--- config.mk ---
export PLATFORM = asap7
export DESIGN_NAME = divider_scale_ctrl
export DESIGN_NICKNAME = d
export VERILOG_FILES = /design/src/rtl/divider_scale_ctrl.sv
export SDC_FILE = /design/constraint.sdc
export NUM_CORES = 1
export LEC_CHECK = 0
export BUFFER_PORTS_ARGS = -buffer_cell BUFx2_ASAP7_75t_R
export CORE_UTILIZATION = 45
export CORNER = BC
export DETAILED_ROUTE_END_ITERATION = 10
export GPL_ROUTABILITY_DRIVEN = 0
export MAX_ROUTING_LAYER = M5
export PLACE_DENSITY = 0.7
export SYNTH_ARGS = -nofsm -noshare
export SYNTH_HDL_FRONTEND = slang
export SYNTH_SLANG_ARGS = --single-unit
--- constraint.sdc ---
# times in ps, capacitances in fF
create_clock -name clk_in -period 350 [get_ports clk_in]
set_input_delay 17.5 -clock clk_in [delete_from_list [all_inputs] [get_ports clk_in]]
set_output_delay 17.5 -clock clk_in [all_outputs]
set_load 10 [all_outputs]
--- src/rtl/divider_scale_ctrl.sv ---
// divider_scale_ctrl
//   Arbitrates scale-change requests from two requesters (A, B) and reprograms a clock
//   divider. Each reprogram holds the divider in reset for HOLD_CYCLES, then waits
//   SETTLE_CYCLES after release before acknowledging the granted requester.
//   Ties are resolved round-robin; A wins the first tie after reset.
//
// Optional feature (compile-time macro):
//   DIVCTRL_SKIP_SAME_EN - a granted scale equal to cur_scale skips HOLD/SETTLE and is
//                          acknowledged on the next cycle with div_nrst kept high.
//
// Ports:
//   clk_in            - sole clock, rising edge
//   nrst              - asynchronous active-low reset
//   req_a / req_b     - level requests for a scale change
//   scale_a / scale_b - requested scale, valid while the matching req is high
//   ack_a / ack_b     - one-cycle completion pulse to the granted requester
//   div_nrst          - divider active-low reset
//   div_scale         - divider scale, changes only at grant
//   cur_scale         - last scale fully applied (acknowledged)
//   busy              - high in every state except idle
module divider_scale_ctrl #(
  parameter int unsigned WIDTH         = 8,
  parameter int unsigned HOLD_CYCLES   = 4,
  parameter int unsigned SETTLE_CYCLES = 16
) (
  input  logic             clk_in,
  input  logic             nrst,
  input  logic             req_a,
  input  logic             req_b,
  input  logic [WIDTH-1:0] scale_a,
  input  logic [WIDTH-1:0] scale_b,
  output logic             ack_a,
  output logic             ack_b,
  output logic             div_nrst,
  output logic [WIDTH-1:0] div_scale,
  output logic [WIDTH-1:0] cur_scale,
  output logic             busy
);

  localparam int unsigned MaxCycles  = (HOLD_CYCLES > SETTLE_CYCLES) ? HOLD_CYCLES
                                                                     : SETTLE_CYCLES;
  localparam int unsigned CntW       = $clog2(MaxCycles + 1);
  localparam logic [CntW-1:0] HoldLast   = CntW'(HOLD_CYCLES - 1);
  localparam logic [CntW-1:0] SettleLast = CntW'(SETTLE_CYCLES - 1);

  typedef enum logic [2:0] {
    StInit,
    StIdle,
    StHold,
    StSettle,
    StAck
  } state_e;

  state_e            state_q, state_d;
  logic [CntW-1:0]   cnt_q, cnt_d;
  logic [WIDTH-1:0]  div_scale_q, div_scale_d;
  logic [WIDTH-1:0]  cur_scale_q, cur_scale_d;
  logic              grant_b_q, grant_b_d;  // requester owning the current grant (1 = B)
  logic              last_b_q, last_b_d;    // last granted requester (1 = B)

  logic              pick_b;
  logic [WIDTH-1:0]  pick_scale;

  // B wins if it is the only requester, or on a tie when A was granted last.
  assign pick_b     = req_b & (~req_a | ~last_b_q);
  assign pick_scale = pick_b ? scale_b : scale_a;

  always_comb begin
    state_d     = state_q;
    cnt_d       = cnt_q + CntW'(1);
    div_scale_d = div_scale_q;
    cur_scale_d = cur_scale_q;
    grant_b_d   = grant_b_q;
    last_b_d    = last_b_q;

    unique case (state_q)
      StInit: begin
        if (cnt_q == HoldLast) begin
          state_d = StIdle;
          cnt_d   = '0;
        end
      end
      StIdle: begin
        cnt_d = '0;
        if (req_a || req_b) begin
          grant_b_d   = pick_b;
          last_b_d    = pick_b;
          div_scale_d = pick_scale;
`ifdef DIVCTRL_SKIP_SAME_EN
          if (pick_scale == cur_scale_q) begin
            state_d     = StAck;
            cur_scale_d = pick_scale;
          end else begin
            state_d = StHold;
          end
`else
          state_d = StHold;
`endif
        end
      end
      StHold: begin
        if (cnt_q == HoldLast) begin
          state_d = StSettle;
          cnt_d   = '0;
        end
      end
      StSettle: begin
        if (cnt_q == SettleLast) begin
          state_d     = StAck;
          cnt_d       = '0;
          cur_scale_d = div_scale_q;
        end
      end
      StAck: begin
        state_d = StIdle;
        cnt_d   = '0;
      end
      default: begin
        state_d = StInit;
        cnt_d   = '0;
      end
    endcase
  end

  always_ff @(posedge clk_in or negedge nrst) begin
    if (!nrst) begin
      state_q     <= StInit;
      cnt_q       <= '0;
      div_scale_q <= '0;
      cur_scale_q <= '0;
      grant_b_q   <= 1'b0;
      last_b_q    <= 1'b1;
    end else begin
      state_q     <= state_d;
      cnt_q       <= cnt_d;
      div_scale_q <= div_scale_d;
      cur_scale_q <= cur_scale_d;
      grant_b_q   <= grant_b_d;
      last_b_q    <= last_b_d;
    end
  end

  // Outputs decode straight from the state register so reset forces them immediately.
  assign div_nrst  = (state_q == StIdle) || (state_q == StSettle) || (state_q == StAck);
  assign busy      = (state_q != StIdle);
  assign ack_a     = (state_q == StAck) && !grant_b_q;
  assign ack_b     = (state_q == StAck) && grant_b_q;
  assign div_scale = div_scale_q;
  assign cur_scale = cur_scale_q;

endmodule

Yosys cells after proc, flatten, opt, wreduce, memory -nomap -nowiden
Index checks and enable logic that the tools add are counted.
- flip-flop bits (word level): 26
- word-level logic and storage cells: 42
- add/sub/neg operators: 1
- equality and inequality tests: 11
- mux-type cells: 9
- bitwise gates (word level): 4
- reduce and logical (&&, ||, !) cells: 11
- operator list (operator ; count):
    3-bit case mux with 5 select lines ; 1
    3-bit 2-to-1 mux ; 4
    5-bit 2-to-1 mux ; 2
    5-bit case mux with 2 select lines ; 1
    8-bit 2-to-1 mux ; 1
    2-bit inequality test, second input constant ; 4
    3-bit by 2-bit equality test with 1-bit output, second input constant ; 2
    5-bit by 1-bit adder with 5-bit output, second input constant ; 1
    5-bit by 2-bit equality test with 1-bit output, second input constant ; 1
    5-bit by 4-bit equality test with 1-bit output, second input constant ; 1
    2-bit AND reduction ; 2
    4-bit AND reduction ; 1
    3-bit by 1-bit equality test with 1-bit output, second input constant ; 1
    3-bit equality test, second input constant ; 1
    3-bit logical NOT ; 1
    1-bit logical OR ; 3
    3-bit by 1-bit inequality test with 1-bit output, second input constant ; 1
    1-bit logical AND ; 2
    1-bit NOT ; 2
    2-bit OR reduction ; 1
    1-bit AND ; 1
    1-bit logical NOT ; 1
    1-bit bitwise OR ; 1

Logic depth before layout (Yosys ltp)
Gate-level depths: netlist of the first run.
- depth in word-level cells: 4
- gate-level depth with buffers: 6
- mapped depth without buffers: 4

Least setup slack after synthesis of the first run
Ideal clock, no wire load.
- kind: register -> register
- from: register state_q[2]
- to: register div_scale_q[7] (netlist: div_scale[7])
- arrival: 174.3 ps
- data required time: 335.3 ps
- setup slack: 161.0 ps
- stages on the path, launching flop included: 7
- buffers on the path: 2
- cell sequence: DFFASRHQNx1 > INVx1 > OR4x1 > BUFx2 > BUFx2 > NAND2x1 > OA21x2
- longest elaborated chain between the ends: 2
- ends and longest elaborated chain (what ; line ; source):
    start, declared ; 54 ; state_e state_q, state_d;
    start signal, assigned ; 127 ; state_q <= StInit;
    start signal, assigned ; 134 ; state_q <= state_d;
    3-bit by 1-bit equality test with 1-bit output ; 76 ; unique case (state_q)
    2-bit AND reduction (no source line) ; -- ;
    end signal, assigned ; 136 ; div_scale_q <= div_scale_d;
    end, declared ; 56 ; logic [WIDTH-1:0] div_scale_q, div_scale_d;
No other way between the ends.
A chain may end at the register's enable or synchronous reset.

Worst setup path after layout of the first run
- from: register state_q[2]
- to: output ack_a
- longest elaborated chain between the ends: 2
- ends and longest elaborated chain (what ; line ; source):
    3-bit equality test ; 146 ; assign ack_a = (state_q == StAck) && !grant_b_q;
    1-bit logical AND ; 146 ;
    end, declared ; 32 ; output logic ack_a,
No other way between the ends.

==> results_dict.tcl, run 1 <==
set metrics [dict create \
    outcome "finished clean" \
    std_cell_rows 24 \
    layout_skew_ps 3.78 \
    synthDominantAreaCellType "DFFASRHQNx1_ASAP7_75t_R" \
    rsz_0062_raised_after_global_routing "no" \
    via_count_normalized_by_instance_count 5.77 \
    synthDistinctLibCells 24 \
    worstReg2RegStart "cnt_q[0]$_DFF_PN0_" \
    irDropWorstVdd_uv 3280 \
    hold_start "scale_a[7]" \
    min_period_ps 220 \
    area_growth_syn_to_layout_pct 26.9 \
    totalNegativeSetupSlack_ps 0 \
    worst_pin_slew_ps 103 \
    ys_top_cells_by_area "DFFASRHQNx1_ASAP7_75t_R 49%, OA21x2_ASAP7_75t_R 9.1%, INVx1_ASAP7_75t_R 5.4%" \
    drt_drc_violations_left 0 \
    max_freq_mhz 4550 \
    synth.avg_cell_area_um2 0.138 \
    initial_utilization 0.467 \
    syn-cell-area_um2 20.1 \
    cts_num_sinks 26 \
    final_nets 233 \
    clock_latency_ps 38 \
    drive_above_1_share 0.420 \
    reg2reg_depth 4 \
    most_frequent_cells_in_the_layout "46 x BUFx2_ASAP7_75t_R, 26 x DFFASRHQNx1_ASAP7_75t_R, 26 x TIEHIx1_ASAP7_75t_R" \
    routed-via-count 1500 \
    timing_worst_setup_path_type "reg2out" \
    hold_class "in2reg" \
    ys_seq_area_frac 0.490 \
    timing.reg2reg.setup_slack_ps 134 \
    clockBufferDepth 2 \
    synth_top_cell_area_share 0.490 \
    drv_cap 0 \
    total_power_w 0.000668 \
    tritoncts_clock_tree "built" \
    first_pass_iters 2 \
    cts.htree.levels 1 \
    wl_per_cell_um 1.45 \
    detailed_place_hpwl_um 295 \
    clkSlewWorstSetupHoldPaths_ps 33 \
    path_max_fanout 8 \
    ys_ff_latch 26 \
    grt_max_degree 20 \
    wirelength_um 376 \
    cts_made_buffers 3 \
    worstPathArrival_ps 202 \
    static-leakage-power_nw 12.2 \
    mostFrequentLayoutCell "BUFx2_ASAP7_75t_R" \
    portBuffers 39 \
    holdPathStages 3 \
    p_per_area_nw_per_um2 26200 \
    final_hold_viol_count 0 \
    timing.critical_path.to_type "output pin" \
    slew_viol_final 0 \
    die-width_um 8.68 \
    clk_root_buffer_cell "BUFx2_ASAP7_75t_R" \
    finalWorstSetupSlack_ps 130 \
    fp.dieH_um 8.68 \
    worst_setup_path_start_kind "flop" \
    setup-violations-final 0 \
    yosys_warnings 1 \
    min_period_over_period 0.628 \
    r2r_end "cur_scale[3]$_DFFE_PN0P_" \
    relative_slew_slack 0.678 \
    worst-endpoint-required_ps 333 \
    synthesis.instances 146 \
    grt.total_usage 0.0820 \
    dp_slack_ps 141 \
    dieArea_um2 75.4 \
    first_global_vias 1393 \
    coreArea_um2 43.0 \
    drt_iter0_markers 30 \
    holdPathEnd "div_scale[7]$_DFFE_PN0P_" \
    globalRouteOverflowTotal 0 \
    top_level_ports 40 \
    grt_pass1_wl_um 625 \
    drtAntennaViolNets 0 \
    antenna_cells_inserted 0 \
]
[worst max-delay path, cell delays in order, from the launching register on]
cell	delay, ps
DFFASRHQNx1_ASAP7_75t_R	65
INVx1_ASAP7_75t_R	27
AND3x1_ASAP7_75t_R	28
AND2x2_ASAP7_75t_R	17
BUFx2_ASAP7_75t_R	25
[through the flow]
stage	hold slack, ps	utilization	area (um^2)	std cells
2_1_floorplan	-8.29	-	21.2	171
3_3_place_gp	32.3	0.579	24.9	252
3_5_place_dp	32.7	0.579	24.9	252
4_1_cts	3.52	0.593	25.5	260
5_1_grt	1.47	0.593	25.5	260
6_report	3.46	0.593	25.5	260
[logic make-up (layout without fill, tap and decap cells)]
| logic type | count (synthesis) | count (layout) | share of synthesized area |
|---|---|---|---|
| and+or+nand+nor | 45 | 45 | 0.204 |
| AOI/OAI and AO/OA | 41 | 41 | 0.211 |
| buffers and inverters | 32 | 73 | 0.0848 |
| DFF | 26 | 26 | 0.490 |
| other | 1 | 26 | 0.00218 |
| xor gates and xnor gates | 1 | 1 | 0.00798 |
[state kept, by name (all words and copies together), names as in the netlist]
register and count:
cur_scale 8, div_scale 8, cnt_q 5, state_q 3
grant_b_q 1, last_b_q 1
[worst max-delay path by stage]
stage	from	slack, ps	to
floorplan	state_q[2]$_DFFE_PN0P_	161	div_scale[7]$_DFFE_PN0P_
global placement	cnt_q[0]$_DFF_PN0_	145	cur_scale[3]$_DFFE_PN0P_
detailed placement	cnt_q[0]$_DFF_PN0_	141	cur_scale[3]$_DFFE_PN0P_
CTS	state_q[2]$_DFFE_PN0P_	131	ack_a
global route	state_q[2]$_DFFE_PN0P_	122	ack_a
finish	state_q[2]$_DFFE_PN0P_	130	ack_a
[synth_stat cells]
cell                     number
DFFASRHQNx1_ASAP7_75t_R      26
INVx1_ASAP7_75t_R            25
OA21x2_ASAP7_75t_R           18
NAND2x1_ASAP7_75t_R          11
AO21x1_ASAP7_75t_R           10
OR2x2_ASAP7_75t_R             9
OA211x2_ASAP7_75t_R           8
AND3x1_ASAP7_75t_R            7
AND2x2_ASAP7_75t_R            5
BUFx2_ASAP7_75t_R             5
OR3x1_ASAP7_75t_R             4
NOR2x1_ASAP7_75t_R            3
AND4x1_ASAP7_75t_R            2
OAI21x1_ASAP7_75t_R           2
OR4x1_ASAP7_75t_R             2
AO22x1_ASAP7_75t_R            1
AO32x1_ASAP7_75t_R            1
AOI21x1_ASAP7_75t_R           1
BUFx6f_ASAP7_75t_R            1
INVx5_ASAP7_75t_R             1
NOR3x1_ASAP7_75t_R            1
OR5x1_ASAP7_75t_R             1
TIEHIx1_ASAP7_75t_R           1
XOR2x2_ASAP7_75t_R            1
[area by class of cell]
| type | count | area, um^2 |
|---|---|---|
| inverters | 26 | 1.20 |
| flip-flops and latches | 26 | 9.86 |
| multi-input cells | 87 | 8.50 |
| well taps | 48 | 1.40 |
| clock buffers | 3 | 0.219 |
| fillers | 252 | 17.5 |
| repair buffers | 43 | 3.13 |
| tie cells | 26 | 1.14 |
| clock inverters | 1 | 0.0729 |
[power by group]
| part | switching, W | leakage (nW) | internal [W] | total [W] |
|---|---|---|---|---|
| combinational | 0.000231 | 8.91 | 0.000143 | 0.000374 |
| sequential | 0.0000530 | 3.10 | 0.000192 | 0.000245 |
| clock | 0.0000351 | 0.179 | 0.0000135 | 0.0000487 |
[timing repair]
item	in CTS	in global routing
endpoints found under the hold margin	26	0
hold buffers	4	0
setup endpoints to repair	0	0
setup buffers	0	0
resized for setup	0	0
[per-layer routing]
metal	vias up	GRT usage	wire (um)
M1	585	-	-
M2	811	0.154	163
M3	88	0.111	164
M4	16	0.0216	34
M5	0	0.0243	13
M6	0	-	0
M7	-	-	0
Power figures use the tool's default switching activity.
==> inputs of run 2 (changes only) <==
==> constraint.sdc (replaced) <==
# times in ps, capacitances in fF
create_clock -name clk_in -period 210 [get_ports clk_in]
set_input_delay 10.5 -clock clk_in [delete_from_list [all_inputs] [get_ports clk_in]]
set_output_delay 10.5 -clock clk_in [all_outputs]
set_load 10 [all_outputs]
==> run 2 against run 1 <==
Total power grew 69%. Hold slack gained 1.4 ps. Cell area grew 4.6%. Clock-buffer cell count is the same. Largest power group unchanged.
==> results_dict.tcl, run 2 (synthesis gave the netlist of run 1 again) <==
set metrics [dict create \
    die-width_um 8.68 \
    relative_slew_slack 0.709 \
    final_hold_viol_count 0 \
    portBuffers 39 \
    hold_start "req_a" \
    via_count_normalized_by_instance_count 5.67 \
    grt_pass1_wl_um 667 \
    timing_worst_setup_path_type "reg2reg" \
    clkSlewWorstSetupHoldPaths_ps 29 \
    path_max_fanout 9 \
    p_switching_w 0.000530 \
    r2r_end "cur_scale[7]$_DFFE_PN0P_" \
    fp.dieH_um 8.68 \
    reg2reg_depth 4 \
    holdPathStages 4 \
    finalWorstSetupSlack_ps 14.1 \
    drtAntennaViolNets 0 \
    p_per_area_nw_per_um2 42200 \
    tritoncts_clock_tree "built" \
    worst_setup_path_start_kind "flop" \
    count_of_fill_cells_added_during_filler_insertion 260 \
    outcome "finished clean" \
    grt.total_usage 0.0874 \
    final_design_area_excluding_fillers_um2 26.7 \
    seqPwrFrac 0.344 \
    top_level_ports 40 \
    worstPathArrival_ps 220 \
    post_cts_resize_count 0 \
    dpl_cell_area_um2 25.5 \
    detailed_place_hpwl_um 295 \
    dieArea_um2 75.4 \
    routed-via-count 1560 \
    worstReg2RegStart "cnt_q[1]$_DFF_PN0_" \
    area_growth_syn_to_layout_pct 32.8 \
    clock_latency_ps 36 \
    final_nets 249 \
    total_power_w 0.00113 \
    std_cell_rows 24 \
    worst-endpoint-required_ps 234 \
    static-leakage-power_nw 13.2 \
    hold_class "in2reg" \
    drv_cap 0 \
    final_util 0.620 \
    irDropWorstVdd_uv 5930 \
    cts_made_buffers 3 \
    setup-violations-final 0 \
    cellInternalPower_w 0.000597 \
    antenna_cells_inserted 0 \
    comb_power_share 0.593 \
    clk_root_buffer_cell "BUFx2_ASAP7_75t_R" \
    mostFrequentLayoutCell "BUFx2_ASAP7_75t_R" \
    drt_iter0_markers 33 \
    power_switching_share 0.470 \
    cts.htree.levels 1 \
    layout_skew_ps 3.49 \
    wl_per_cell_um 1.41 \
    p_clk_frac 0.063 \
    coreArea_um2 43.0 \
    slew_viol_final 0 \
    cts_num_sinks 26 \
    cts_setup_buffers 0 \
    rsz_0062_raised_after_global_routing "no" \
    min_period_over_period 0.933 \
    timing.critical_path.to_type "flop" \
    totalNegativeSetupSlack_ps 0 \
    first_pass_iters 4 \
    first_global_vias 1458 \
    most_frequent_cells_in_the_layout "56 x BUFx2_ASAP7_75t_R, 26 x DFFASRHQNx1_ASAP7_75t_R, 26 x TIEHIx1_ASAP7_75t_R" \
    worst_pin_slew_ps 93.2 \
    drive_above_1_share 0.458 \
    globalRouteOverflowTotal 0 \
    dp_slack_ps 18.8 \
    min_period_ps 196 \
    wirelength_um 388 \
    timing.reg2reg.setup_slack_ps 14 \
    max_freq_mhz 5100 \
    drt_drc_violations_left 0 \
    holdPathEnd "last_b_q$_DFFE_PN1P_" \
    grt_max_degree 26 \
    clockBufferDepth 2 \
    initial_utilization 0.467 \
    cts_hold_buffers 13 \
]
==> run 2: cell types whose count changed in the layout (fill, tap and decap cells not counted), sizes merged <==
| cell | change |
|---|---|
| INV | -1 |
| BUF | +16 |
==> run 2: through the flow <==
stage	hold WS, ps	std cells
finish	4.85	275
global route	2.81	275
global placement	25.5	258
detailed placement	25.9	258
CTS	0.0235	274
floorplan	-15.3	171
==> run 2: worst max path at each step <==
stage	slack [ps]	start	to
floorplan	21	state_q[2]$_DFFE_PN0P_	div_scale[7]$_DFFE_PN0P_
global placement	21	cnt_q[1]$_DFF_PN0_	cur_scale[4]$_DFFE_PN0P_
detailed placement	19	cnt_q[1]$_DFF_PN0_	cur_scale[7]$_DFFE_PN0P_
CTS	13	cnt_q[1]$_DFF_PN0_	cur_scale[7]$_DFFE_PN0P_
global route	10	cnt_q[1]$_DFF_PN0_	cur_scale[4]$_DFFE_PN0P_
finish	14	cnt_q[1]$_DFF_PN0_	cur_scale[7]$_DFFE_PN0P_
==> run 2: per-layer routing <==
| layer | global-route usage | wire (um) | vias up | part of all wire |
|---|---|---|---|---|
| M7 | - | 0 | - | 0 |
| M6 | - | 0 | 0 | 0 |
| M5 | 0.0243 | 12 | 0 | 0.031 |
| M4 | 0.0259 | 39 | 16 | 0.10 |
| M3 | 0.122 | 177 | 86 | 0.46 |
| M2 | 0.158 | 159 | 842 | 0.41 |
| M1 | - | - | 616 | - |
==> run 2: power groups by stage <==
stage | Combinational, W | Clock, W | Sequential, W
6_report | 0.000668 | 0.0000713 | 0.000388
3_5_place_dp | 0.000664 | 0 | 0.000394
5_1_grt | 0.000692 | 0.0000769 | 0.000394
3_3_place_gp | 0.000658 | 0 | 0.000393
2_1_floorplan | 0.000544 | 0 | 0.000386
4_1_cts | 0.000671 | 0.0000730 | 0.000388
==> run 2: final cells by class <==
cell class	count	area, um^2	share of cell area
tie cells	26	1.14	0.0426
inverters	26	1.20	0.0448
well taps	48	1.40	0.0524
multi-input cells	87	8.50	0.318
repair buffers	59	4.39	0.164
clock buffers	3	0.219	0.00819
flip-flops and latches	26	9.86	0.369
==> run 2: worst max-delay path: stages (launching register included) <==
cell	delay, ps
DFFASRHQNx1_ASAP7_75t_R	60
OR4x1_ASAP7_75t_R	32
OR5x1_ASAP7_75t_R	56
INVx5_ASAP7_75t_R	16
OA21x2_ASAP7_75t_R	18
==> inputs of run 3 (changes only) <==
--- a/config.mk
+++ b/config.mk
@@ -6,12 +6,11 @@
 export NUM_CORES = 1
 export LEC_CHECK = 0
 export BUFFER_PORTS_ARGS = -buffer_cell BUFx2_ASAP7_75t_R
-export CORE_UTILIZATION = 45
+export CORE_UTILIZATION = 35
 export CORNER = BC
 export DETAILED_ROUTE_END_ITERATION = 10
 export GPL_ROUTABILITY_DRIVEN = 0
 export MAX_ROUTING_LAYER = M5
-export PLACE_DENSITY = 0.7
 export SYNTH_ARGS = -nofsm -noshare
 export SYNTH_HDL_FRONTEND = slang
 export SYNTH_SLANG_ARGS = --single-unit
==> run 3 against run 2 <==
Die area is 22% higher. Via count fell by 1.9%. Register-to-register slack better by 5 ps. Hold slack got worse by 4.2 ps. Clock power increased by 2%. Critical path type is now reg2out. Flip-flop and latch count unchanged. Non-clock buffer count unchanged.
==> results_dict.tcl, run 3 (synthesis gave the netlist of run 1 again) <==
set metrics [dict create \
    outcome "finished clean" \
    layout_skew_ps 3.13 \
    clock_latency_ps 36 \
    holdPathEnd "div_scale[4]$_DFFE_PN0P_" \
    std_cell_rows 27 \
    via_count_normalized_by_instance_count 5.44 \
    critical_path.most_common_cell "INVx1_ASAP7_75t_R" \
    rsz_0062_raised_after_global_routing "no" \
    grt_pass1_wl_um 652 \
    worst_pin_slew_ps 91.8 \
    globalRouteOverflowTotal 0 \
    first_pass_iters 4 \
    post_layout_nonfiller_instances 281 \
    worst-path-stages 5 \
    timing.reg2reg.setup_slack_ps 19 \
    antenna_cells_inserted 0 \
    mostFrequentLayoutCell "BUFx2_ASAP7_75t_R" \
    worst-endpoint-required_ps 200 \
    wl_per_cell_um 1.40 \
    cts.htree.levels 1 \
    drtAntennaViolNets 0 \
    r2r_end "cur_scale[2]$_DFFE_PN0P_" \
    total_power_w 0.00113 \
    clk_root_buffer_cell "BUFx2_ASAP7_75t_R" \
    worstReg2RegStart "cnt_q[2]$_DFF_PN0_" \
    crit_path_cell_trace "BUFx3 > INVx1 > AND3x1 > INVx1 > BUFx2" \
    worst_setup_path_start_kind "flop" \
    final_nets 249 \
    worst_path_max_delay_cell "DFFASRHQNx1_ASAP7_75t_R" \
    initial_utilization 0.367 \
    die-width_um 9.58 \
    cts_made_buffers 3 \
    min_period_ps 196 \
    holdPathStages 3 \
    critical_path.max_stage_delay_ps 47 \
    routed-via-count 1530 \
    dieArea_um2 91.8 \
    final_design_area_excluding_fillers_um2 26.9 \
    dp_cells 265 \
    setup-violations-final 0 \
    cts_num_sinks 26 \
    p_per_area_nw_per_um2 42100 \
    coreArea_um2 54.7 \
    slew_viol_final 0 \
    most_frequent_cells_in_the_layout "55 x BUFx2_ASAP7_75t_R, 26 x DFFASRHQNx1_ASAP7_75t_R, 26 x TIEHIx1_ASAP7_75t_R" \
    drt_iter0_markers 39 \
    fp.dieH_um 9.58 \
    detailed_place_hpwl_um 303 \
    totalNegativeSetupSlack_ps 0 \
    tritoncts_clock_tree "built" \
    top_level_ports 40 \
    first_global_vias 1436 \
    hold_class "in2reg" \
    relative_slew_slack 0.713 \
    timing_worst_setup_path_type "reg2out" \
    drt_drc_violations_left 0 \
    final.hold.worst_slack_ps 0.688 \
    grt.total_usage 0.0725 \
    timing.critical_path.to_type "output pin" \
    clkSlewWorstSetupHoldPaths_ps 30 \
    worstPathArrival_ps 185 \
    dpl_cell_area_um2 25.7 \
    final_hold_viol_count 0 \
    path_max_fanout 8 \
    wirelength_um 393 \
    irDropWorstVdd_uv 6160 \
    grt_max_degree 26 \
    max_freq_mhz 5100 \
    static-leakage-power_nw 13.2 \
    cpLargestDelayFamily "buffers and inverters" \
    area_growth_syn_to_layout_pct 33.7 \
    reg2reg_depth 4 \
    min_period_over_period 0.933 \
    clockBufferDepth 2 \
    hold_start "scale_a[4]" \
    critPathBufInv 4 \
    drive_above_1_share 0.458 \
    portBuffers 39 \
    drv_cap 0 \
    cts_setup_buffers 0 \
]
[run 3: per-stage QoR]
stage	utilization	worst slack [ps]
global placement	0.470	26.3
floorplan	-	21.0
finish	0.491	14.1
CTS	0.491	12.3
global route	0.491	5.67
detailed placement	0.470	23.4
[run 3: layer usage]
metal | wire length [um] | track usage | vias up | part of all wire
M3 | 162 | 0.0941 | 80 | 0.41
M1 | - | - | 616 | -
M5 | 16 | 0.0214 | 0 | 0.041
M7 | 0 | - | - | 0
M2 | 182 | 0.139 | 814 | 0.46
M4 | 31 | 0.0205 | 20 | 0.079
M6 | 0 | - | 0 | 0
[run 3: worst max path at each step]
stage | start | endpoint | slack (ps)
after detailed placement | cnt_q[2]$_DFF_PN0_ | cur_scale[1]$_DFFE_PN0P_ | 23
final | state_q[0]$_DFFE_PN0P_ | busy | 14
after CTS | state_q[0]$_DFFE_PN0P_ | busy | 12
after global placement | cnt_q[2]$_DFF_PN0_ | cur_scale[7]$_DFFE_PN0P_ | 26
after global routing | state_q[0]$_DFFE_PN0P_ | busy | 6
after floorplan | state_q[2]$_DFFE_PN0P_ | div_scale[7]$_DFFE_PN0P_ | 21
[run 3: report_power, final]
part,total [W],internal (W),switching [W]
Combinational,0.000675,0.000261,0.000414
Sequential,0.000385,0.000321,0.0000641
Clock,0.0000729,0.0000197,0.0000532
[run 3: what timing repair did]
item | CTS | global route
hold buffers | 13 | 0
gates resized for setup | 0 | 0
endpoints found under the hold margin | 34 | 0
[run 3: layout make-up]
cell class	count	area, um^2
clock buffers	3	0.219
inverters	26	1.20
multi-input cells	87	8.50
fillers	318	27.8
flip-flops and latches	26	9.86
repair buffers	59	4.40
tie cells	26	1.14
well taps	54	1.57
[run 3: worst register-to-register path: stages (launching register included)]
cell and delay, ps:
DFFASRHQNx1_ASAP7_75t_R 55, OR4x1_ASAP7_75t_R 32, OR5x1_ASAP7_75t_R 56, INVx5_ASAP7_75t_R 17, OA21x2_ASAP7_75t_R 19
